Note: the PDK is modified. The flow below ran on ASAP7 with modified .lib files, in which the cells' delays, pin capacitances and power were randomly rescaled. The results are therefore not those of the original ASAP7. The other PDK files (.lef, .gds, wire RC) are unchanged.

<file path="src/rtl/timebase_ctrl.sv">
`default_nettype none
// ============================================================================
//  Module   : timebase_ctrl
//  Purpose  : Sequences divide-value changes for an external clock divider.
//             Stops the divider, loads the new N, restarts it and watches the
//             feedback edges to declare lock or flag a fault.
//  Revision : 1.0  initial release
// ============================================================================
module timebase_ctrl #(
   parameter int STOP_CYCLES    = 4,
   parameter int LOCK_EDGES     = 2,
   parameter int TIMEOUT_MARGIN = 16
) (
   input  logic        clock_in,
   input  logic        reset_n,
   input  logic        run_en,
   input  logic        req_valid,
   output logic        req_ready,
   input  logic [3:0]  req_sel,
   input  logic [23:0] req_N,
   output logic [23:0] div_N,
   output logic        div_run,
   input  logic        div_clk_fb,
   output logic        locked,
   output logic        fault,
   output logic        cfg_err,
   output logic        busy,
   output logic [3:0]  cur_sel
);

   localparam int SW = (STOP_CYCLES > 1) ? $clog2(STOP_CYCLES) : 1;
   localparam int EW = (LOCK_EDGES > 1) ? $clog2(LOCK_EDGES) : 1;

   typedef enum logic [2:0] {
      S_IDLE  = 3'd0,
      S_STOP  = 3'd1,
      S_LOAD  = 3'd2,
      S_START = 3'd3,
      S_RUN   = 3'd4,
      S_FAULT = 3'd5
   } state_t;

   state_t        state_q, state_d;
   logic [SW-1:0] stop_cnt_q, stop_cnt_d;
   logic [EW-1:0] edge_cnt_q, edge_cnt_d;
   logic [24:0]   tmo_cnt_q, tmo_cnt_d;
   logic          fb_prev_q;
   logic [23:0]   div_N_q, div_N_d;
   logic [3:0]    cur_sel_q, cur_sel_d;
   logic [23:0]   pend_N_q, pend_N_d;
   logic [3:0]    pend_sel_q, pend_sel_d;
   logic          cfg_err_q, cfg_err_d;

   logic          accept;
   logic          sel_bad;
   logic [23:0]   req_N_eff;
   logic          fb_edge;
   logic [24:0]   tmo_limit;
   logic [24:0]   tmo_inc;

   // Requests are only taken in settled states; table entries are 4 << sel.
   assign req_ready = run_en & ((state_q == S_IDLE) | (state_q == S_RUN) | (state_q == S_FAULT));
   assign accept    = req_valid & req_ready;
   assign sel_bad   = (req_sel == 4'd15) |
                      ((req_sel == 4'd14) & ((req_N < 24'd4) | (req_N[1:0] != 2'b00)));
   assign req_N_eff = (req_sel == 4'd14) ? req_N : (24'd4 << req_sel);

   // Feedback is in our clock domain, so a registered copy suffices for edges.
   assign fb_edge   = div_clk_fb & ~fb_prev_q;
   assign tmo_limit = {1'b0, div_N_q} + 25'(TIMEOUT_MARGIN);
   assign tmo_inc   = tmo_cnt_q + 25'd1;

   // Next-state logic: run_en low dominates, then requests, then sequencing.
   always_comb begin
      state_d    = state_q;
      stop_cnt_d = '0;
      edge_cnt_d = '0;
      tmo_cnt_d  = '0;
      div_N_d    = div_N_q;
      cur_sel_d  = cur_sel_q;
      pend_N_d   = pend_N_q;
      pend_sel_d = pend_sel_q;
      cfg_err_d  = 1'b0;

      if (!run_en) begin
         state_d = S_IDLE;
      end else if (accept) begin
         if (sel_bad) begin
            cfg_err_d = 1'b1;
         end else begin
            pend_N_d   = req_N_eff;
            pend_sel_d = req_sel;
            state_d    = S_STOP;
         end
      end else begin
         case (state_q)
            S_STOP: begin
               if (stop_cnt_q == SW'(STOP_CYCLES - 1)) begin
                  state_d   = S_LOAD;
                  div_N_d   = pend_N_q;
                  cur_sel_d = pend_sel_q;
               end else begin
                  stop_cnt_d = stop_cnt_q + SW'(1);
               end
            end
            S_LOAD: state_d = S_START;
            S_START: begin
               if (fb_edge) begin
                  // Timeout restarts from zero after every observed edge.
                  if (edge_cnt_q == EW'(LOCK_EDGES - 1)) begin
                     state_d = S_RUN;
                  end else begin
                     edge_cnt_d = edge_cnt_q + EW'(1);
                  end
               end else begin
                  edge_cnt_d = edge_cnt_q;
                  if (tmo_inc == tmo_limit) begin
                     state_d = S_FAULT;
                  end else begin
                     tmo_cnt_d = tmo_inc;
                  end
               end
            end
            default: ;
         endcase
      end
   end

   // State and datapath registers with asynchronous reset to the safe defaults.
   always_ff @(posedge clock_in or negedge reset_n) begin
      if (!reset_n) begin
         state_q    <= S_IDLE;
         stop_cnt_q <= '0;
         edge_cnt_q <= '0;
         tmo_cnt_q  <= '0;
         fb_prev_q  <= 1'b0;
         div_N_q    <= 24'd4;
         cur_sel_q  <= 4'd0;
         pend_N_q   <= 24'd0;
         pend_sel_q <= 4'd0;
         cfg_err_q  <= 1'b0;
      end else begin
         state_q    <= state_d;
         stop_cnt_q <= stop_cnt_d;
         edge_cnt_q <= edge_cnt_d;
         tmo_cnt_q  <= tmo_cnt_d;
         fb_prev_q  <= div_clk_fb;
         div_N_q    <= div_N_d;
         cur_sel_q  <= cur_sel_d;
         pend_N_q   <= pend_N_d;
         pend_sel_q <= pend_sel_d;
         cfg_err_q  <= cfg_err_d;
      end
   end

   assign div_run = (state_q == S_START) | (state_q == S_RUN);
   assign locked  = (state_q == S_RUN);
   assign fault   = (state_q == S_FAULT);
   assign busy    = (state_q == S_STOP) | (state_q == S_LOAD) | (state_q == S_START);
   assign cfg_err = cfg_err_q;
   assign div_N   = div_N_q;
   assign cur_sel = cur_sel_q;

endmodule
`default_nettype wire

</file>
<file path="config.mk">
export PLATFORM = asap7
export DESIGN_NAME = timebase_ctrl
export DESIGN_NICKNAME = d
export VERILOG_FILES = /design/src/rtl/timebase_ctrl.sv
export SDC_FILE = /design/constraint.sdc
export NUM_CORES = 1
export LEC_CHECK = 0
export ABC_AREA = 1
export BC_NLDM_LIB_FILES = /design/modified/asap7sc7p5t_AO_RVT_FF_nldm_211120.lib /design/modified/asap7sc7p5t_INVBUF_RVT_FF_nldm_220122.lib /design/modified/asap7sc7p5t_OA_RVT_FF_nldm_211120.lib /design/modified/asap7sc7p5t_SIMPLE_RVT_FF_nldm_211120.lib /design/modified/asap7sc7p5t_SEQ_RVT_FF_nldm_220123.lib
export BUFFER_PORTS_ARGS = -buffer_cell BUFx2_ASAP7_75t_R
export CORE_MARGIN = 1.5
export CORE_UTILIZATION = 60
export CORNER = BC
export CTS_CLUSTER_SIZE = 28
export DETAILED_ROUTE_END_ITERATION = 7
export PLACE_DENSITY_LB_ADDON = 0.12
export SLEW_MARGIN = 0
export SYNTH_ARGS = -nofsm -noshare
export SYNTH_HDL_FRONTEND = slang
export SYNTH_SLANG_ARGS = --single-unit
export TNS_END_PERCENT = 5
</file>
<file path="constraint.sdc">
# times in ps, capacitances in fF
create_clock -name clock_in -period 640 [get_ports clock_in]
set_clock_uncertainty 15 [all_clocks]
set_input_delay 64 -clock clock_in [delete_from_list [all_inputs] [get_ports clock_in]]
set_output_delay 64 -clock clock_in [all_outputs]
set_load 2 [all_outputs]
</file>
<file path="asap7_excerpts/config.mk">
# Excerpt of asap7/config.mk
# A value set with ?= is a default, which the design's own settings replace.
export DONT_USE_CELLS          = *x1p*_ASAP7* *xp*_ASAP7*
export DONT_USE_CELLS          += SDF* ICG*
export IO_PLACER_H             ?= M4
export IO_PLACER_V             ?= M5
export MIN_ROUTING_LAYER       ?= M2
export MIN_CLK_ROUTING_LAYER   ?= M4
export MAX_ROUTING_LAYER       ?= M7
</file>
<file path="asap7_excerpts/tech.lef">
# Excerpt of asap7/lef/asap7_tech_1x_201209.lef
LAYER M1
  TYPE ROUTING ;
  DIRECTION VERTICAL ;
  PITCH 0.036 ;
  WIDTH 0.018 ;
END M1
LAYER M2
  TYPE ROUTING ;
  DIRECTION HORIZONTAL ;
  WIDTH 0.018 ;
  PITCH 0.045 0.036 ;
END M2
LAYER M3
  TYPE ROUTING ;
  DIRECTION VERTICAL ;
  PITCH 0.036 ;
  WIDTH 0.018 ;
END M3
LAYER M4
  TYPE ROUTING ;
  DIRECTION HORIZONTAL ;
  PITCH 0.048 ;
  WIDTH 0.024 ;
END M4
LAYER M5
  TYPE ROUTING ;
  DIRECTION VERTICAL ;
  PITCH 0.048 ;
  WIDTH 0.024 ;
END M5
LAYER M6
  TYPE ROUTING ;
  DIRECTION HORIZONTAL ;
  PITCH 0.064 ;
  WIDTH 0.032 ;
END M6
LAYER M7
  TYPE ROUTING ;
  DIRECTION VERTICAL ;
  PITCH 0.064 ;
  WIDTH 0.032 ;
  TYPE ROUTING ;
  DIRECTION VERTICAL ;
END M7
# Excerpt of asap7/lef/asap7sc7p5t_28_R_1x_220121a.lef
SITE asap7sc7p5t
  CLASS CORE ;
  SIZE 0.054 BY 0.270 ;
END asap7sc7p5t
</file>
<file path="asap7_excerpts/setRC.tcl">
# Excerpt of asap7/setRC.tcl
# Resistance in kohm and capacitance in fF, per um of wire. Final timing uses extracted values instead.
set_layer_rc -layer M2 -resistance 4.62311E-02 -capacitance 1.84542E-01
set_layer_rc -layer M3 -resistance 3.63251E-02 -capacitance 1.53955E-01
set_layer_rc -layer M4 -resistance 2.03083E-02 -capacitance 1.89434E-01
set_layer_rc -layer M5 -resistance 1.93005E-02 -capacitance 1.71593E-01
set_layer_rc -layer M6 -resistance 1.18619E-02 -capacitance 1.76146E-01
set_layer_rc -layer M7 -resistance 1.25311E-02 -capacitance 1.47030E-01
set_wire_rc -signal -resistance 3.23151E-02 -capacitance 1.73323E-01
set_wire_rc -clock -resistance 5.13971E-02 -capacitance 1.44549E-01
</file>
<file path="asap7_excerpts/modified/cells.lib">
/* Modified .lib (not the original ASAP7 values) */
/* An excerpt, not the whole library; the values are the modified ones that the flow read. It holds,
   for a selection of cell families, the type with the most total area after synthesis of run 1.
   Some cells of the worst setup path after synthesis of run 1 are included. Some of that path's
   arcs have their delay table, with only the index points near the path's slews and loads. The
   other tables are samples, cut to their first index points. Units and nominal conditions, the same
   in each file, are given once. Everything else is left out. */
/* /design/modified/asap7sc7p5t_AO_RVT_FF_nldm_211120.lib (modified) */
library (asap7sc7p5t_AO_RVT_FF_nldm_211120) {
  delay_model : table_lookup;
  capacitive_load_unit (1,ff);
  leakage_power_unit : "1pW";
  time_unit : "1ps";
  voltage_unit : "1V";
  input_threshold_pct_fall : 50;
  input_threshold_pct_rise : 50;
  nom_voltage : 0.77;
  output_threshold_pct_fall : 50;
  output_threshold_pct_rise : 50;
  slew_lower_threshold_pct_fall : 10;
  slew_lower_threshold_pct_rise : 10;
  slew_upper_threshold_pct_fall : 90;
  slew_upper_threshold_pct_rise : 90;
  lu_table_template (delay_template_7x7_x1) {
    variable_1 : input_net_transition;
    variable_2 : total_output_net_capacitance;
  }
  cell (AO32x1_ASAP7_75t_R) {
    area : 0.11664;
    leakage_power () {
      value : 85.1018;
    }
    pin (Y) {
      direction : output;
      function : "(A1 * A2 * A3) + (B1 * B2)";
      max_capacitance : 46.08;
      timing () {
        related_pin : "A1";
        timing_sense : positive_unate;
        timing_type : combinational;
        cell_rise (delay_template_7x7_x1) {
          index_1 ("5, 10");
          index_2 ("0.72, 1.44");
          values ( \
            "29.6217, 34.349", \
            "32.0135, 36.7304" \
          );
        }
      }
    }
    pin (A1) {
      direction : input;
      capacitance : 0.511458;
    }
    pin (A2) {
      direction : input;
      capacitance : 0.432158;
    }
    pin (A3) {
      direction : input;
      capacitance : 0.476052;
    }
    pin (B1) {
      direction : input;
      capacitance : 0.447036;
    }
    pin (B2) {
      direction : input;
      capacitance : 0.407642;
    }
  }
}
/* /design/modified/asap7sc7p5t_INVBUF_RVT_FF_nldm_220122.lib (modified) */
library (asap7sc7p5t_INVBUF_RVT_FF_nldm_211120) {
  lu_table_template (delay_template_7x7_x1) {
    variable_1 : input_net_transition;
    variable_2 : total_output_net_capacitance;
  }
  cell (BUFx12f_ASAP7_75t_R) {
    area : 0.26244;
    pin (Y) {
      direction : output;
      function : "A";
      max_capacitance : 368.64;
      timing () {
        related_pin : "A";
        timing_sense : positive_unate;
        timing_type : combinational;
        cell_fall (delay_template_7x7_x1) {
          index_1 ("20, 40, 80, 160");
          index_2 ("23.04, 46.08, 92.16");
          values ( \
            "37.5501, 46.5882, 63.6656", \
            "45.4631, 54.6586, 71.865", \
            "56.6326, 66.1049, 83.4057", \
            "72.3847, 82.2061, 99.616" \
          );
        }
      }
    }
    pin (A) {
      direction : input;
      capacitance : 2.39361;
    }
  }
  cell (BUFx2_ASAP7_75t_R) {
    area : 0.0729;
    leakage_power () {
      value : 123.51;
    }
    pin (Y) {
      direction : output;
      function : "A";
      max_capacitance : 92.16;
    }
    pin (A) {
      direction : input;
      capacitance : 0.530879;
    }
  }
  cell (INVx1_ASAP7_75t_R) {
    area : 0.04374;
    leakage_power () {
      value : 48.272;
    }
    pin (Y) {
      direction : output;
      function : "!A";
      max_capacitance : 46.08;
      timing () {
        related_pin : "A";
        timing_sense : negative_unate;
        timing_type : combinational;
        cell_rise (delay_template_7x7_x1) {
          index_1 ("10, 20, 40, 80");
          index_2 ("0.72, 1.44");
          values ( \
            "7.14212, 9.4742", \
            "9.38125, 12.479", \
            "12.5092, 16.6171", \
            "16.8133, 22.4534" \
          );
        }
      }
    }
    pin (A) {
      direction : input;
      capacitance : 0.779436;
    }
  }
}
/* /design/modified/asap7sc7p5t_OA_RVT_FF_nldm_211120.lib (modified) */
library (asap7sc7p5t_OA_RVT_FF_nldm_211120) {
  lu_table_template (delay_template_7x7_x1) {
    variable_1 : input_net_transition;
    variable_2 : total_output_net_capacitance;
  }
  power_lut_template (power_template_7x7_x1) {
    variable_1 : input_transition_time;
    variable_2 : total_output_net_capacitance;
  }
  cell (OAI21x1_ASAP7_75t_R) {
    area : 0.11664;
    leakage_power () {
      value : 147.435;
    }
    pin (Y) {
      direction : output;
      function : "(!A1 * !A2) + (!B)";
      max_capacitance : 46.08;
      timing () {
        related_pin : "A2";
        timing_sense : negative_unate;
        timing_type : combinational;
        cell_fall (delay_template_7x7_x1) {
          index_1 ("20, 40, 80");
          index_2 ("5.76, 11.52, 23.04, 46.08");
          values ( \
            "23.4245, 37.3068, 65.09, 120.438", \
            "27.6205, 42.2941, 70.0067, 125.25", \
            "33.9609, 50.6703, 79.7434, 135.043" \
          );
        }
      }
      internal_power () {
        related_pin : "B";
        when : "(!A1 * A2)";
        rise_power (power_template_7x7_x1) {
          index_1 ("5, 10, 20");
          index_2 ("0.72, 1.44");
          values ( \
            "0.318315, 0.32447", \
            "0.310941, 0.314655", \
            "0.311029, 0.313848" \
          );
        }
      }
    }
    pin (A1) {
      direction : input;
      capacitance : 1.48705;
    }
    pin (A2) {
      direction : input;
      capacitance : 1.2947;
    }
    pin (B) {
      direction : input;
      capacitance : 1.65467;
    }
  }
}
/* /design/modified/asap7sc7p5t_SIMPLE_RVT_FF_nldm_211120.lib (modified) */
library (asap7sc7p5t_SIMPLE_RVT_FF_nldm_250407) {
  lu_table_template (delay_template_7x7) {
    variable_1 : input_net_transition;
    variable_2 : total_output_net_capacitance;
  }
  power_lut_template (power_template_7x7) {
    variable_1 : input_transition_time;
    variable_2 : total_output_net_capacitance;
  }
  cell (AND3x1_ASAP7_75t_R) {
    area : 0.08748;
    cell_leakage_power : 71.5754;
    leakage_power () {
      value : 71.5754;
    }
    pin (Y) {
      direction : output;
      function : "(A * B * C)";
      max_capacitance : 46.08;
      timing () {
        related_pin : "A";
        timing_sense : positive_unate;
        timing_type : combinational;
        cell_rise (delay_template_7x7) {
          index_1 ("5, 10");
          index_2 ("0.72, 1.44, 2.88");
          values ( \
            "25.0137, 29.079, 36.0209", \
            "27.0078, 31.0506, 37.9816" \
          );
        }
      }
    }
    pin (A) {
      direction : input;
      capacitance : 0.666388;
    }
    pin (B) {
      direction : input;
      capacitance : 0.624696;
    }
    pin (C) {
      direction : input;
      capacitance : 0.658325;
    }
  }
  cell (NAND2x1_ASAP7_75t_R) {
    area : 0.08748;
    cell_leakage_power : 130.711;
    leakage_power () {
      value : 130.711;
    }
    pin (Y) {
      direction : output;
      function : "(!A) + (!B)";
      max_capacitance : 46.08;
      timing () {
        related_pin : "A";
        timing_sense : negative_unate;
        timing_type : combinational;
        cell_fall (delay_template_7x7) {
          index_1 ("10, 20, 40");
          index_2 ("0.72, 1.44, 2.88");
          values ( \
            "8.81107, 11.0592, 15.0741", \
            "10.3023, 12.8955, 17.4782", \
            "12.0747, 15.3783, 20.9011" \
          );
        }
      }
      internal_power () {
        related_pin : "B";
        rise_power (power_template_7x7) {
          index_1 ("5, 10, 20");
          index_2 ("0.72, 1.44");
          values ( \
            "0.147625, 0.161402", \
            "0.134643, 0.146596", \
            "0.130053, 0.137204" \
          );
        }
      }
    }
    pin (A) {
      direction : input;
      capacitance : 1.17609;
    }
    pin (B) {
      direction : input;
      capacitance : 1.1778;
    }
  }
  cell (NOR2x1_ASAP7_75t_R) {
    area : 0.08748;
    cell_leakage_power : 46.3316;
    leakage_power () {
      value : 46.3316;
    }
    pin (Y) {
      direction : output;
      function : "(!A * !B)";
      max_capacitance : 46.08;
      timing () {
        related_pin : "A";
        timing_sense : negative_unate;
        timing_type : combinational;
        cell_fall (delay_template_7x7) {
          index_1 ("10, 20, 40, 80");
          index_2 ("0.72, 1.44, 2.88, 5.76");
          values ( \
            "16.4407, 19.9366, 26.6568, 39.8138", \
            "20.8909, 25.3224, 32.7548, 45.9926", \
            "26.8915, 32.7233, 42.3824, 58.1369", \
            "35.0401, 42.5322, 55.2848, 75.9547" \
          );
        }
      }
    }
    pin (A) {
      direction : input;
      capacitance : 1.1657;
    }
    pin (B) {
      direction : input;
      capacitance : 1.18148;
    }
  }
  cell (OR4x1_ASAP7_75t_R) {
    area : 0.10206;
    cell_leakage_power : 96.9719;
    leakage_power () {
      value : 96.9719;
    }
    pin (Y) {
      direction : output;
      function : "(A) + (B) + (C) + (D)";
      max_capacitance : 46.08;
      timing () {
        related_pin : "A";
        timing_sense : positive_unate;
        timing_type : combinational;
        cell_rise (delay_template_7x7) {
          index_1 ("5, 10");
          index_2 ("0.72, 1.44");
          values ( \
            "17.0168, 20.5303", \
            "19.4482, 22.9659" \
          );
        }
      }
    }
    pin (A) {
      direction : input;
      capacitance : 0.617514;
    }
    pin (B) {
      direction : input;
      capacitance : 0.576826;
    }
    pin (C) {
      direction : input;
      capacitance : 0.575594;
    }
    pin (D) {
      direction : input;
      capacitance : 0.592616;
    }
  }
  cell (TIEHIx1_ASAP7_75t_R) {
    area : 0.04374;
    cell_leakage_power : 1.55672;
    leakage_power () {
      value : 1.55672;
    }
    pin (H) {
      direction : output;
      function : "1";
    }
  }
  cell (XNOR2x2_ASAP7_75t_R) {
    area : 0.16038;
    cell_leakage_power : 203.762;
    leakage_power () {
      value : 203.762;
    }
    pin (Y) {
      direction : output;
      function : "(A * B) + (!A * !B)";
      max_capacitance : 92.16;
      timing () {
        related_pin : "A";
        timing_sense : non_unate;
        timing_type : combinational;
        cell_rise (delay_template_7x7) {
          index_1 ("5, 10, 20");
          index_2 ("1.44, 2.88");
          values ( \
            "31.5177, 34.9641", \
            "33.2739, 36.7285", \
            "36.3476, 39.7979" \
          );
        }
      }
    }
    pin (A) {
      direction : input;
      capacitance : 1.23375;
    }
    pin (B) {
      direction : input;
      capacitance : 1.15635;
    }
  }
}
/* /design/modified/asap7sc7p5t_SEQ_RVT_FF_nldm_220123.lib (modified) */
library (asap7sc7p5t_SEQ_RVT_FF_nldm_220123) {
  lu_table_template (delay_template_7x7) {
    variable_1 : input_net_transition;
    variable_2 : total_output_net_capacitance;
  }
  power_lut_template (passive_power_template_7x1) {
    variable_1 : input_transition_time;
  }
  cell (DFFASRHQNx1_ASAP7_75t_R) {
    area : 0.37908;
    leakage_power () {
      value : 265.033;
    }
    pin (QN) {
      direction : output;
      function : "IQN";
      max_capacitance : 46.08;
      timing () {
        related_pin : "CLK";
        timing_sense : non_unate;
        timing_type : rising_edge;
        cell_rise (delay_template_7x7) {
          index_1 ("5, 10");
          index_2 ("1.44, 2.88, 5.76, 11.52");
          values ( \
            "46.5472, 53.2512, 64.3809, 83.3134", \
            "48.3011, 55.0084, 66.1358, 85.1108" \
          );
        }
      }
    }
    pin (CLK) {
      direction : input;
      capacitance : 0.523278;
      internal_power () {
        when : "(!D * !RESETN * !SETN * !QN)";
        rise_power (passive_power_template_7x1) {
          index_1 ("5, 10, 20");
          values ( \
            "0.19401, 0.191203, 0.188484" \
          );
        }
      }
    }
    pin (D) {
      direction : input;
      capacitance : 0.648366;
    }
    pin (RESETN) {
      direction : input;
      capacitance : 0.835025;
    }
    pin (SETN) {
      direction : input;
      capacitance : 1.21104;
    }
    ff (IQN,IQNN) {
      clear : "!SETN";
      clocked_on : "CLK";
      next_state : "!D";
      preset : "!RESETN";
    }
  }
}
</file>
The following results are with the modified .lib, not the original.
Word-level counts from Yosys, hierarchy flattened
Index checks and enable logic that the tools add are counted.

word-level totals
  register bits = 89
  input bits = 33
  logic and storage cells = 76
  output and inout port bits = 34

cells by class
  bitwise gates (word level) = 14
  $lt $le $gt $ge = 1
  shifts and indexed selects = 1
  reduce and logical (&&, ||, !) cells = 5
  eq/ne operators = 15
  add/sub/neg operators = 4
  multiplexer cells = 26

operator list
  kind                                                                            number
  25-bit two-way mux                                                              5
  24-bit by 5-bit adder with 25-bit output (second input constant)                1
  25-bit by 1-bit adder with 25-bit output (second input constant)                1
  25-bit == test                                                                  1
  24-bit by 3-bit less-than comparator with 1-bit output (second input constant)  1
  24-bit two-way mux                                                              1
  3-bit by 4-bit left shift with 24-bit output (first input constant)             1
  3-bit two-way mux                                                               7
  5-bit != test (second input constant)                                           2
  3-bit case mux with 3 select lines                                              1
  4-bit == test (second input constant)                                           2
  1-bit two-way mux                                                               8
  2-bit two-way mux                                                               4
  4-bit != test (second input constant)                                           2
  1-bit OR                                                                        7
  3-bit by 2-bit == test with 1-bit output (second input constant)                2
  3-bit == test (second input constant)                                           2
  5-bit by 1-bit != test with 1-bit output (second input constant)                1
  5-bit AND reduction                                                             1
  1-bit AND                                                                       4
  4-bit AND reduction                                                             1
  3-bit by 1-bit == test with 1-bit output (second input constant)                1
  3-bit logical NOT                                                               1
  3-bit != test (second input constant)                                           1
  6 further kinds                                                                 8

Depth between registers and ports, before layout
Gate-level depths: netlist of run 1.

  depth in word-level cells = 7
  gate-level depth with buffers = 20
  depth with buffers taken out = 20

Least setup slack after synthesis of run 1
OpenSTA, ideal clock, no wires.

  path kind = flip-flop to flip-flop
  from = register div_N_q[6], in the netlist div_N[6]
  to = register tmo_cnt_q[10]
  clock period less this slack = 519.4 ps
  slack = 120.6 ps
  library setup time = 18.6 ps
  required time = 606.4 ps
  cell stages (with the launch flop) = 18
  buffers on the path = 1
  arrival time = 485.8 ps
  path through = DFFASRHQNx1 > NOR2x1 > NAND2x2 > INVx2 > NAND3x2 > INVx1 > NAND2x1 > NAND2x1 > INVx1 > NAND2x1 > NAND2x1 > INVx1 > NAND2x1 > NOR2x1 > NAND2x1 > OAI21x1 > BUFx12f > NOR2x2

on the way
  word-level cells in the longest chain between the ends = 7

ends and longest elaborated chain
  element                                   line  text
  from (decl)                               48    logic [23:0] div_N_q, div_N_d;
  from (signal assigned)                    148   div_N_q <= div_N_d;
  24-bit by 5-bit adder with 25-bit output  70    assign tmo_limit = {1'b0, div_N_q} + 25'(TIMEOUT_MARGIN);
  25-bit == test                            117   if (tmo_inc == tmo_limit) begin
  25-bit two-way mux                        117
  25-bit two-way mux                        108   if (fb_edge) begin
  25-bit two-way mux                        96    case (state_q)
  25-bit two-way mux                        87    end else if (accept) begin
  25-bit two-way mux                        85    if (!run_en) begin
  via tmo_cnt_d[10]                         46    logic [24:0] tmo_cnt_q, tmo_cnt_d;
  to (signal assigned)                      146   tmo_cnt_q <= tmo_cnt_d;
  to (decl)                                 46

The timed path passes the listed nets, and every way through them passes these cells.
A chain may end at the register's enable or synchronous reset.

Worst setup path after layout of run 1
  from = register tmo_cnt_q[6]
  to = register tmo_cnt_q[24]

on the way
  word-level cells in the longest chain between the ends = 7

ends and longest elaborated chain
  element                                       line  text
  25-bit by 1-bit adder with 25-bit output (*)  71    assign tmo_inc = tmo_cnt_q + 25'd1;
  25-bit == test                                117
  25-bit two-way mux (*)                        117
  25-bit two-way mux (*)                        108
  25-bit two-way mux (*)                        96
  25-bit two-way mux (*)                        87
  25-bit two-way mux (*)                        85
  via tmo_cnt_d[24]                             46

The timed path passes the listed nets; every way through them passes the cells marked *.

The excerpt's cells in the synthesized netlist of run 1
instances and area
  cell type                      number  total area (µm²)
  DFFASRHQNx1                    89      33.738
  NAND2x1                        187     16.359
  OAI21x1                        86      10.031
  INVx1                          147     6.430
  NOR2x1                         47      4.112
  BUFx2                          24      1.750
  AO32x1                         10      1.166
  XNOR2x2                        7       1.123
  OR4x1                          7       0.714
  BUFx12f                        2       0.525
  AND3x1                         5       0.437
  TIEHIx1                        1       0.044
  types not in the excerpt (17)  128     16.913
  all cells                      740     93.341

Cell delays on the worst setup path before layout of run 1
OpenSTA, ideal clock, no wires.

start of the path
  path kind = flip-flop to flip-flop
  launch clock arrival = 0.0 ps

arc by arc
  cell type    arc      transitions  input transition (ps)  fanout  load capacitance (fF)  cell delay (ps)
  DFFASRHQNx1  CLK->QN  rise->rise   0.0                    4       4.63                   58.2
  NOR2x1       A->Y     rise->fall   43.0                   3       5.34                   57.1
  NAND2x2      B->Y     fall->rise   71.3                   4       5.21                   37.5
  INVx2        A->Y     rise->fall   43.9                   4       6.84                   22.2
  NAND3x2      B->Y     fall->rise   28.0                   9       11.15                  41.5
  INVx1        A->Y     rise->fall   67.2                   1       1.18                   14.9
  NAND2x1      B->Y     fall->rise   19.9                   2       2.66                   22.4
  NAND2x1      A->Y     rise->fall   30.7                   2       1.92                   15.9
  INVx1        A->Y     fall->rise   20.4                   1       1.18                   11.4
  NAND2x1      B->Y     rise->fall   13.7                   1       1.14                   10.7
  NAND2x1      A->Y     fall->rise   16.7                   1       0.78                   15.6
  INVx1        A->Y     rise->fall   16.5                   1       1.14                   9.0
  NAND2x1      A->Y     fall->rise   10.6                   1       1.13                   14.5
  NOR2x1       A->Y     rise->fall   17.1                   1       1.18                   22.2
  NAND2x1      B->Y     fall->rise   24.3                   1       1.29                   17.7
  OAI21x1      A2->Y    rise->fall   22.5                   8       13.29                  42.2
  BUFx12f      A->Y     fall->fall   76.5                   10      23.78                  56.0
  NOR2x2       B->Y     fall->rise   30.2                   1       0.65                   16.9

at the end point
  arrival time = 485.8 ps
  required time = 606.4 ps
  slack = 120.6 ps

The following results are with the modified .lib, not the original.
==> out/metrics.cfg, run 1 <==
[floorplanning]
fp-row-count=45
core_area_um2=151
die_area_um2=239
start_util_pct=61.9
fp.dieW_um=15.5
io_pins=67
die_y_um=15.5

[routing]
ant_nets=0
finalWirelength_um=1680
drtIter0Drc=124
m4WireLength_um=130
via_per_inst=6.25
vias=6220
post-route-drc-count=0
wire_per_inst_um=1.69
m3_wirelength_um=878
drt-m2-wl_um=630
firstDrtPassIters=4

[setup_path]
path_common_cell=NAND2x1
critPathKind=register to register
cp-end-kind=register
start_kind=register
slowest_stage=BUFx3
critPathArrivalTime_ps=661
worst_ep_required_time_ps=708
path_delay_family=simple AND/OR/NAND/NOR gates
crit_chain=NOR2x2, NAND2x2, NOR2x1, NAND2x1, INVx2, NAND2x1, NAND2x1, NAND2x1, NAND2x1, INVx1, NAND2x1, NOR2x1, NAND2x1, OAI21x1, BUFx3, NOR2x1
path_buf_inv=3
slowest_delay_ps=88
crit_fanout=14

[timing]
fmax_mhz=1690
post-route-period-util_pct=92.7
min_period_ps=593
setup_tns_ps=0
rsz0062_at_grt=no
tightest_slew_ps=214
finalSetupViolCount=0
maxSlewHeadroom_pct=33.1
slew_violations=0
finalHoldViolCount=0

[clock_network]
cts_tree=done
ctsHoldBuffers=16
post-cts-setup-buffers=0
cts_root_buffer=BUFx4
h-tree-depth=3
post_cts_resized=0
clk_pin_slew_ps=37
clock-sinks=89
clk_path_buf_depth=2
clkLatencyLatePin_ps=90
numCtsBuffers=9

[pwr]
comb_power_share_pct=35.8
p_leak_nw=77.1
powerDensity_nw_per_um2=3800
peakVddDrop_mv=1.64
intPower_mw=0.193
seqPwrFrac_pct=34.7
p_sw_mw=0.208
power_mw=0.401
clkPwrFrac_pct=29.4
swShare_pct=51.9

[placement]
gp_congestion=0.595
portBuffers=66
placed_cells=961
dp_hpwl_um=1370

[layout]
num-nets-final=933
drive_gt1_share_pct=21.4
syn_to_final_growth_pct=13.1
insertedDiodeCount=0
nFillCells=826
fin_cells=995

[global_routing]
globalRoute.totalOverflow=0
grt_pass1_wl_um=2820
grt_max_degree=57
grtUsageTotal_pct=8.82
grt_pass1_vias=5879

[worst_hold_path]
min_path_type=input port to async pin

[outcome]
status=completed

[yosys]
synth.avg_cell_area_um2=0.126
netlist_area_um2=93.3
ys_seq_area_share_pct=36.1
synth-seq-cells=89
synthDistinctLibCells=29
yosysWarningCount=1
syn_inst=740

[run]
maxCapViolCount=0

-- worst reg2reg max path, stage by stage (launching register included) --
cell and delay (ps):
DFFASRHQNx1 75, NOR2x2 37, NAND2x2 38, NOR2x1 43, NAND2x1 56, INVx2 19, NAND2x1 18, NAND2x1 27
NAND2x1 26, NAND2x1 12, INVx1 10, NAND2x1 11, NOR2x1 21, NAND2x1 15, OAI21x1 36, BUFx3 89
NOR2x1 40
-- per-layer routing --
metal	vias up	track usage (%)	part of all wire (%)
M1	2487	-	-
M3	297	18.6	52
M7	-	0	0
M6	0	0	0
M2	3385	19.8	37
M4	51	2.32	7.7
M5	0	2.05	2.5
-- path summary, 6_finish.rpt --
check                             startpoint             to  slack [ps]  depth (start not counted)
min in group clock_in              req_N[12]   pend_N_q[12]           6                          4
worst max register to register  tmo_cnt_q[6]  tmo_cnt_q[24]          47                         16
worst min register to register  pend_N_q[11]      div_N[11]          30                          1
worst min-delay path                 reset_n  tmo_cnt_q[23]           3                          2
worst max-delay path            tmo_cnt_q[6]  tmo_cnt_q[24]          47                         16
max in group asynchronous            reset_n       div_N[9]         473                          3
-- cell usage in the layout (no fill, tap or decap), drive strengths merged --
cell,netlist,layout
BUF,28,100
NAND2,194,194
DFFASRHQN,89,89
NAND3,31,31
OR3,3,3
AO32,10,10
AOI21,4,4
INV,153,158
OR5,2,2
AO21,3,3
OR2,5,5
AND2,4,4
OR4,7,7
OAI22,5,5
AND3,5,5
OA21,23,23
NOR2,72,72
OA211,1,1
OAI21,86,86
XNOR2,7,7
XOR2,7,7
TIEHI,1,89
-- state kept, by name, summed over array words and instances (netlist names) --
register,flops
stop_cnt_q,2
cur_sel,4
div_N,24
state_q,3
tmo_cnt_q,25
pend_sel_q,4
pend_N_q,24
edge_cnt_q,1
cfg_err,1
fb_prev_q,1
-- power groups by stage --
stage	combinational [mW]	clock [mW]	sequential, mW
final	0.144	0.118	0.139
after global routing	0.152	0.126	0.142
after CTS	0.143	0.120	0.139
after detailed placement	0.141	0	0.142
after global placement	0.139	0	0.141
after floorplan	0.123	0	0.134
-- area by class of cell --
class	instances	area (um2)	share of cell area, %
Multi-Input combinational cell	469	50.3	47.7
Clock buffer	11	1.15	1.09
Clock inverter	5	0.423	0.400
Tie cell	89	3.89	3.69
Sequential cell	89	33.7	32.0
Inverter	153	6.78	6.42
Tap cell	90	2.62	2.49
Timing Repair Buffer	89	6.63	6.28
-- cell usage after synthesis --
cell type | number | area, um2
OA211x2 | 1 | 0.117
INVx1 | 147 | 6.43
BUFx4f | 1 | 0.117
AO32x1 | 10 | 1.17
NOR2x2 | 25 | 3.65
OR4x1 | 7 | 0.714
OR2x2 | 5 | 0.437
DFFASRHQNx1 | 89 | 33.7
BUFx12f | 2 | 0.525
NAND2x1 | 187 | 16.4
XNOR2x2 | 7 | 1.12
TIEHIx1 | 1 | 0.0437
BUFx2 | 24 | 1.75
NAND2x2 | 7 | 1.02
XOR2x2 | 7 | 1.12
OR5x1 | 2 | 0.233
OAI21x1 | 86 | 10.0
AND2x2 | 4 | 0.350
NAND3x1 | 28 | 4.49
OR3x1 | 3 | 0.262
AND3x1 | 5 | 0.437
INVx2 | 6 | 0.350
NOR2x1 | 47 | 4.11
OA21x2 | 23 | 2.35
BUFx3 | 1 | 0.0875
AOI21x1 | 4 | 0.467
AO21x1 | 3 | 0.262
NAND3x2 | 3 | 0.875
OAI22x1 | 5 | 0.729
-- metrics by stage --
| stage | util (%) | hold slack, ps | instance area (um2) | setup slack [ps] |
|---|---|---|---|---|
| floorplan | - | 19.3 | 97.2 | 121 |
| global placement | 68.1 | 30.4 | 103 | 61.7 |
| detailed placement | 68.1 | 31.6 | 103 | 55.7 |
| CTS | 69.9 | 0.254 | 105 | 49.2 |
| global route | 70.0 | 0.561 | 106 | 24.6 |
| finish | 70.0 | 3.05 | 106 | 46.7 |
-- cell families (layout without fill, tap and decap cells) --
| kind of cell | Yosys count | in the layout | share of synthesized area, % |
|---|---|---|---|
| AO/OA/AOI/OAI | 132 | 132 | 16.2 |
| buffers and inverters | 181 | 258 | 9.92 |
| AND/OR/NAND/NOR | 323 | 323 | 35.3 |
| other | 1 | 89 | 0.0469 |
| XOR/XNOR | 14 | 14 | 2.41 |
| flip-flops | 89 | 89 | 36.1 |
Power figures use the tool's default switching activity.
==> run 2: changes to the inputs <==
PLACE_DENSITY = 0.82   (was unset)
PLACE_DENSITY_LB_ADDON = unset   (was 0.12)
The following results are with the modified .lib, not the original.
==> run 2 against run 1 <==
Net effect:
- count of clock-buffer cells in the layout unchanged
- final cell count stayed put
- critical path type unchanged
- non-clock buffer count stayed put
- global-route usage up 0.061 points
- fmax fell by 0.84%
- first-iteration DRC count fell by 3.2%
- largest power group unchanged
==> out/metrics.cfg, run 2 (synthesized netlist as in run 1, its figures left out) <==
[routing]
finalWirelength_um=1680
firstDrtPassIters=4
via_per_inst=6.31
post-route-drc-count=0
drtIter0Drc=120
ant_nets=0
vias=6282
wire_per_inst_um=1.69

[timing]
fmax_mhz=1670
slew_violations=0
postLayoutSetupSlackWorst_ps=41.7
finalHoldViolCount=0
maxSlewHeadroom_pct=33.6
min_period_ps=598
finalSetupViolCount=0
whs_ps=5.06
rsz0062_at_grt=no
setup_tns_ps=0
tightest_slew_ps=212
post-route-period-util_pct=93.5

[setup_path]
critPathArrivalTime_ps=656
r2r_end=tmo_cnt_q[12]
crit_chain=NOR2x1, NAND2x1, INVx1, NAND3x2, INVx1, NAND2x1, NAND2x1, INVx1, NAND2x1, NAND2x1, INVx1, NAND2x1, NOR2x1, NAND2x1, OAI21x1, BUFx3, NOR2x2
r2r_start=tmo_cnt_q[4]
reg2reg_slack_ps=42
start_kind=register
r2r_cells=17
crit_start=tmo_cnt_q[4]
cp.depth=17
crit_fanout=9
critPathKind=register to register
path_common_cell=NAND2x1
worst_ep_required_time_ps=697
path_buf_inv=5
slowest_stage=BUFx3
cp-end-kind=register
path_delay_family=simple AND/OR/NAND/NOR gates
slowest_delay_ps=83
worstSetupEndpoint=tmo_cnt_q[12]

[floorplanning]
die_area_um2=239
die_y_um=15.5
fp-row-count=45
core_area_um2=151
io_pins=67
fp.dieW_um=15.5
start_util_pct=61.9

[layout]
syn_to_final_growth_pct=13.7
top_register=tmo_cnt_q
final_cell_mix=NAND2x1 (187), INVx1 (147), DFFASRHQNx1 (89), TIEHIx1 (89), OAI21x1 (86)
largest_reg_flops=25
final_util_pct=70.3
num-nets-final=933
drive_gt1_share_pct=21.4
fin_cells=995
insertedDiodeCount=0
final_common_cell=NAND2x1
final_design_area_no_fill_um2=106

[clock_network]
cts_root_buffer=BUFx4
clk_pin_slew_ps=38
clock-sinks=89
clkLatencyLatePin_ps=91
clk_path_buf_depth=2
h-tree-depth=3
post_cts_resized=0
cts_tree=done
numCtsBuffers=9

[pwr]
powerDensity_nw_per_um2=3910
peakVddDrop_mv=2.00
p_leak_nw=77.8
clkPwrFrac_pct=31.8
intPower_mw=0.207
p_sw_mw=0.208
swShare_pct=50.1
comb_power_share_pct=34.6
power_mw=0.415
seqPwrFrac_pct=33.7

[global_routing]
grt_max_degree=63
grtUsageTotal_pct=8.88
globalRoute.totalOverflow=0
grt_pass1_wl_um=2840
grt_pass1_vias=5934

[placement]
portBuffers=66
place_ws_ps=51.7
gp_congestion=0.598
placed_cells=961
dp_hpwl_um=1350
placedInstanceArea_um2=103

[run]
maxCapViolCount=0

[outcome]
status=completed

[worst_hold_path]
min_path_type=input port to register

[run 2: changes by cell type in the layout (fill, tap and decap cells not counted), sizes merged]
cell     before  now
CKINVDC       0    1
INV         158  157
[run 2: worst register-to-register path, stage by stage, from the launching register on]
cell,delay [ps]
DFFASRHQNx1,67
NOR2x1,52
NAND2x1,48
INVx1,34
NAND3x2,43
INVx1,19
NAND2x1,16
NAND2x1,25
INVx1,17
NAND2x1,12
NAND2x1,15
INVx1,10
NAND2x1,13
NOR2x1,21
NAND2x1,19
OAI21x1,45
BUFx3,84
NOR2x2,25
[run 2: layout make-up]
type | instances | area (um2)
clock buffer | 11 | 1.47
fill | 742 | 44.8
clock inverter | 5 | 0.598
tap | 90 | 2.62
multi-input combinational | 469 | 50.3
tie | 89 | 3.89
timing repair buffer | 89 | 6.69
inverter | 153 | 6.78
sequential | 89 | 33.7
[run 2: worst min-delay path by stage]
stage / start / endpoint / slack [ps] / depth (start not counted)
6_report: req_N[3] / pend_N_q[3] / 5 / 3
5_1_grt: req_sel[2] / pend_sel_q[2] / 0.03 / 3
4_1_cts: req_sel[3] / pend_sel_q[3] / 0.9 / 3
3_5_place_dp: edge_cnt_q / edge_cnt_q / 31 / 1
3_3_place_gp: edge_cnt_q / edge_cnt_q / 30 / 1
2_1_floorplan: reset_n / div_N[2] / 19 / 0
[run 2: repair_timing]
| action | in CTS | in global routing |
|---|---|---|
| hold buffers | 17 | 1 |
| endpoints found under the hold margin | 40 | 1 |
| setup buffers | 0 | 0 |
[run 2: layer usage]
metal  track usage [%]  wire length, um  part of all wire [%]  up-vias
M7                   0                0                     0        -
M6                   0                0                     0        0
M2                20.2              619                    37     3367
M1                   -                -                     -     2486
M3                18.5              866                    51      377
M4                2.31              156                   9.3       52
M5                2.10               40                   2.4        0
[run 2: power groups by stage]
| stage | sequential [mW] | clock (mW) | combinational (mW) |
|---|---|---|---|
| after CTS | 0.139 | 0.133 | 0.143 |
| final | 0.140 | 0.132 | 0.143 |
| after detailed placement | 0.142 | 0 | 0.141 |
| after global routing | 0.141 | 0.139 | 0.152 |
| after global placement | 0.141 | 0 | 0.139 |
| after floorplan | 0.134 | 0 | 0.123 |
==> run 3: changes to the inputs <==
CORE_UTILIZATION = 35   (was 60)
PLACE_DENSITY = unset   (was 0.82)
The following results are with the modified .lib, not the original.
==> run 3 against run 2 <==
Net effect:
- sequential power about the same
- critical endpoint is now tmo_cnt_q[24]
- via count decreased by 1.8%
- final area is 0.87% higher
- count of clock-buffer cells in the layout did not move
- critical path depth did not move
- highest routed layer unchanged
- largest power group unchanged
- core utilization shrank 30 points
- routed wire length grew 6.7%
- clock power grew 5%
- total power grew 1.3%
- first-iteration DRC count down 18%
- final cell count is 3.0% higher
==> out/metrics.cfg, run 3 (synthesized netlist as in run 1, its figures left out) <==
[global_routing]
globalRoute.totalOverflow=0
grtUsageTotal_pct=6.02
grt_pass1_vias=5679
grt_pass1_wl_um=2900
grt_max_degree=57

[setup_path]
slowest_delay_ps=83
reg2reg_slack_ps=63
worst_ep_required_time_ps=699
cp-end-kind=register
crit_fanout=16
slowest_stage=DFFASRHQNx1
critPathArrivalTime_ps=636
start_kind=register
path_common_cell=NAND2x1
critPathKind=register to register
crit_chain=NOR2x2, NAND2x2, INVx2, NAND3x2, INVx1, NAND2x1, NAND2x1, INVx1, NAND2x1, NAND2x1, INVx1, NAND2x1, NOR2x1, NAND2x1, OAI21x1, BUFx6f, NOR2x1

[timing]
tightest_slew_ps=259
setup_tns_ps=0
min_period_ps=577
finalHoldViolCount=0
slew_violations=0
fmax_mhz=1730
rsz0062_at_grt=no
whs_ps=5.76
post-route-period-util_pct=90.1
maxSlewHeadroom_pct=19.2
finalSetupViolCount=0

[pwr]
p_leak_nw=77.9
comb_power_share_pct=34.1
powerDensity_nw_per_um2=3920
peakVddDrop_mv=1.38
swShare_pct=50.6
power_mw=0.420
seqPwrFrac_pct=32.9
intPower_mw=0.207
clkPwrFrac_pct=33.0
p_sw_mw=0.213

[clock_network]
cts_root_buffer=BUFx4
clk_pin_slew_ps=40
clk_path_buf_depth=2
numCtsBuffers=9
post_cts_resized=0
h-tree-depth=3
post-cts-setup-buffers=0
clkLatencyLatePin_ps=91
clock-sinks=89
cts_tree=done

[floorplanning]
fp-row-count=60
io_pins=67
die_y_um=19.3
core_area_um2=264
die_area_um2=374
start_util_pct=35.3
fp.dieW_um=19.3

[run]
maxCapViolCount=0

[outcome]
status=completed

[routing]
vias=6169
finalWirelength_um=1800
post-route-drc-count=0
drt-m2-wl_um=756
via_per_inst=6.02
m4WireLength_um=94
top_layer_used=M5
drtIter0Drc=99
m3_wirelength_um=898
firstDrtPassIters=2
wire_per_inst_um=1.75
ant_nets=0

[layout]
drive_gt1_share_pct=21.4
top_register=tmo_cnt_q
largest_reg_flops=25
syn_to_final_growth_pct=14.7
num-nets-final=933
final_design_area_no_fill_um2=107
final_common_cell=NAND2x1
fin_cells=1025
final_cell_mix=NAND2x1 (187), INVx1 (147), DFFASRHQNx1 (89), TIEHIx1 (89), OAI21x1 (86)
insertedDiodeCount=0

[placement]
gp_congestion=0.555
portBuffers=66
placedInstanceArea_um2=104
placed_cells=991
dp_hpwl_um=1420

[worst_hold_path]
min_path_type=input port to register

## run 3: cell count changes in the layout (fill, tap and decap cells not counted)
cell,before,now
INVx3,3,1
INVx5,0,2
BUFx4f,1,0
INVx4,0,1
BUFx2,83,84
INVx2,7,6
## run 3: worst max-delay path, delay by kind of cell, from the launching register on
| kind | cells | cell delay [ps] |
|---|---|---|
| AOI/OAI and AO/OA | 1 | 31 |
| buffers and inverters | 5 | 127 |
| DFF | 1 | 83 |
| and+or+nand+nor | 11 | 293 |
## run 3: final timing paths
path / startpoint / to / cells after the start
worst max-delay path: div_N[4] / tmo_cnt_q[24] / 17
worst min-delay path: req_N[19] / pend_N_q[19] / 4
worst max register to register: div_N[4] / tmo_cnt_q[24] / 17
worst min register to register: pend_sel_q[1] / cur_sel[1] / 1
max in group asynchronous: reset_n / div_N[2] / 3
min in group asynchronous: reset_n / tmo_cnt_q[9] / 2
## run 3: cell type report
type	count	area, um2
fill	1406	157
multi-input combinational	469	50.3
sequential	89	33.7
inverter	153	6.78
timing repair buffer	89	6.69
tie	89	3.89
tap	120	3.50
clock buffer	11	1.43
clock inverter	5	0.685
## run 3: timing repair
item,in CTS,in global routing
hold buffers,17,1
endpoints found under the hold margin,56,1
endpoints found under the setup margin,0,0
## run 3: stage by stage
step           utilization [%]  setup WS, ps
5_1_grt                   40.5          37.6
4_1_cts                   40.5          60.6
2_1_floorplan                -           121
3_3_place_gp              39.2          68.8
6_report                  40.5          63.1
3_5_place_dp              39.2          65.5
## run 3: power groups by stage
stage	clock network (mW)	registers (mW)	logic [mW]
final	0.139	0.138	0.143
after global routing	0.146	0.140	0.152
after CTS	0.141	0.138	0.144
after detailed placement	0	0.141	0.142
after global placement	0	0.141	0.141
after floorplan	0	0.134	0.123
## run 3: routing by layer
layer,vias to the layer above,GRT usage [%]
M1,2486,-
M2,3436,14.3
M3,196,12.1
M4,51,1.33
M5,0,1.55
M6,0,0
M7,-,0
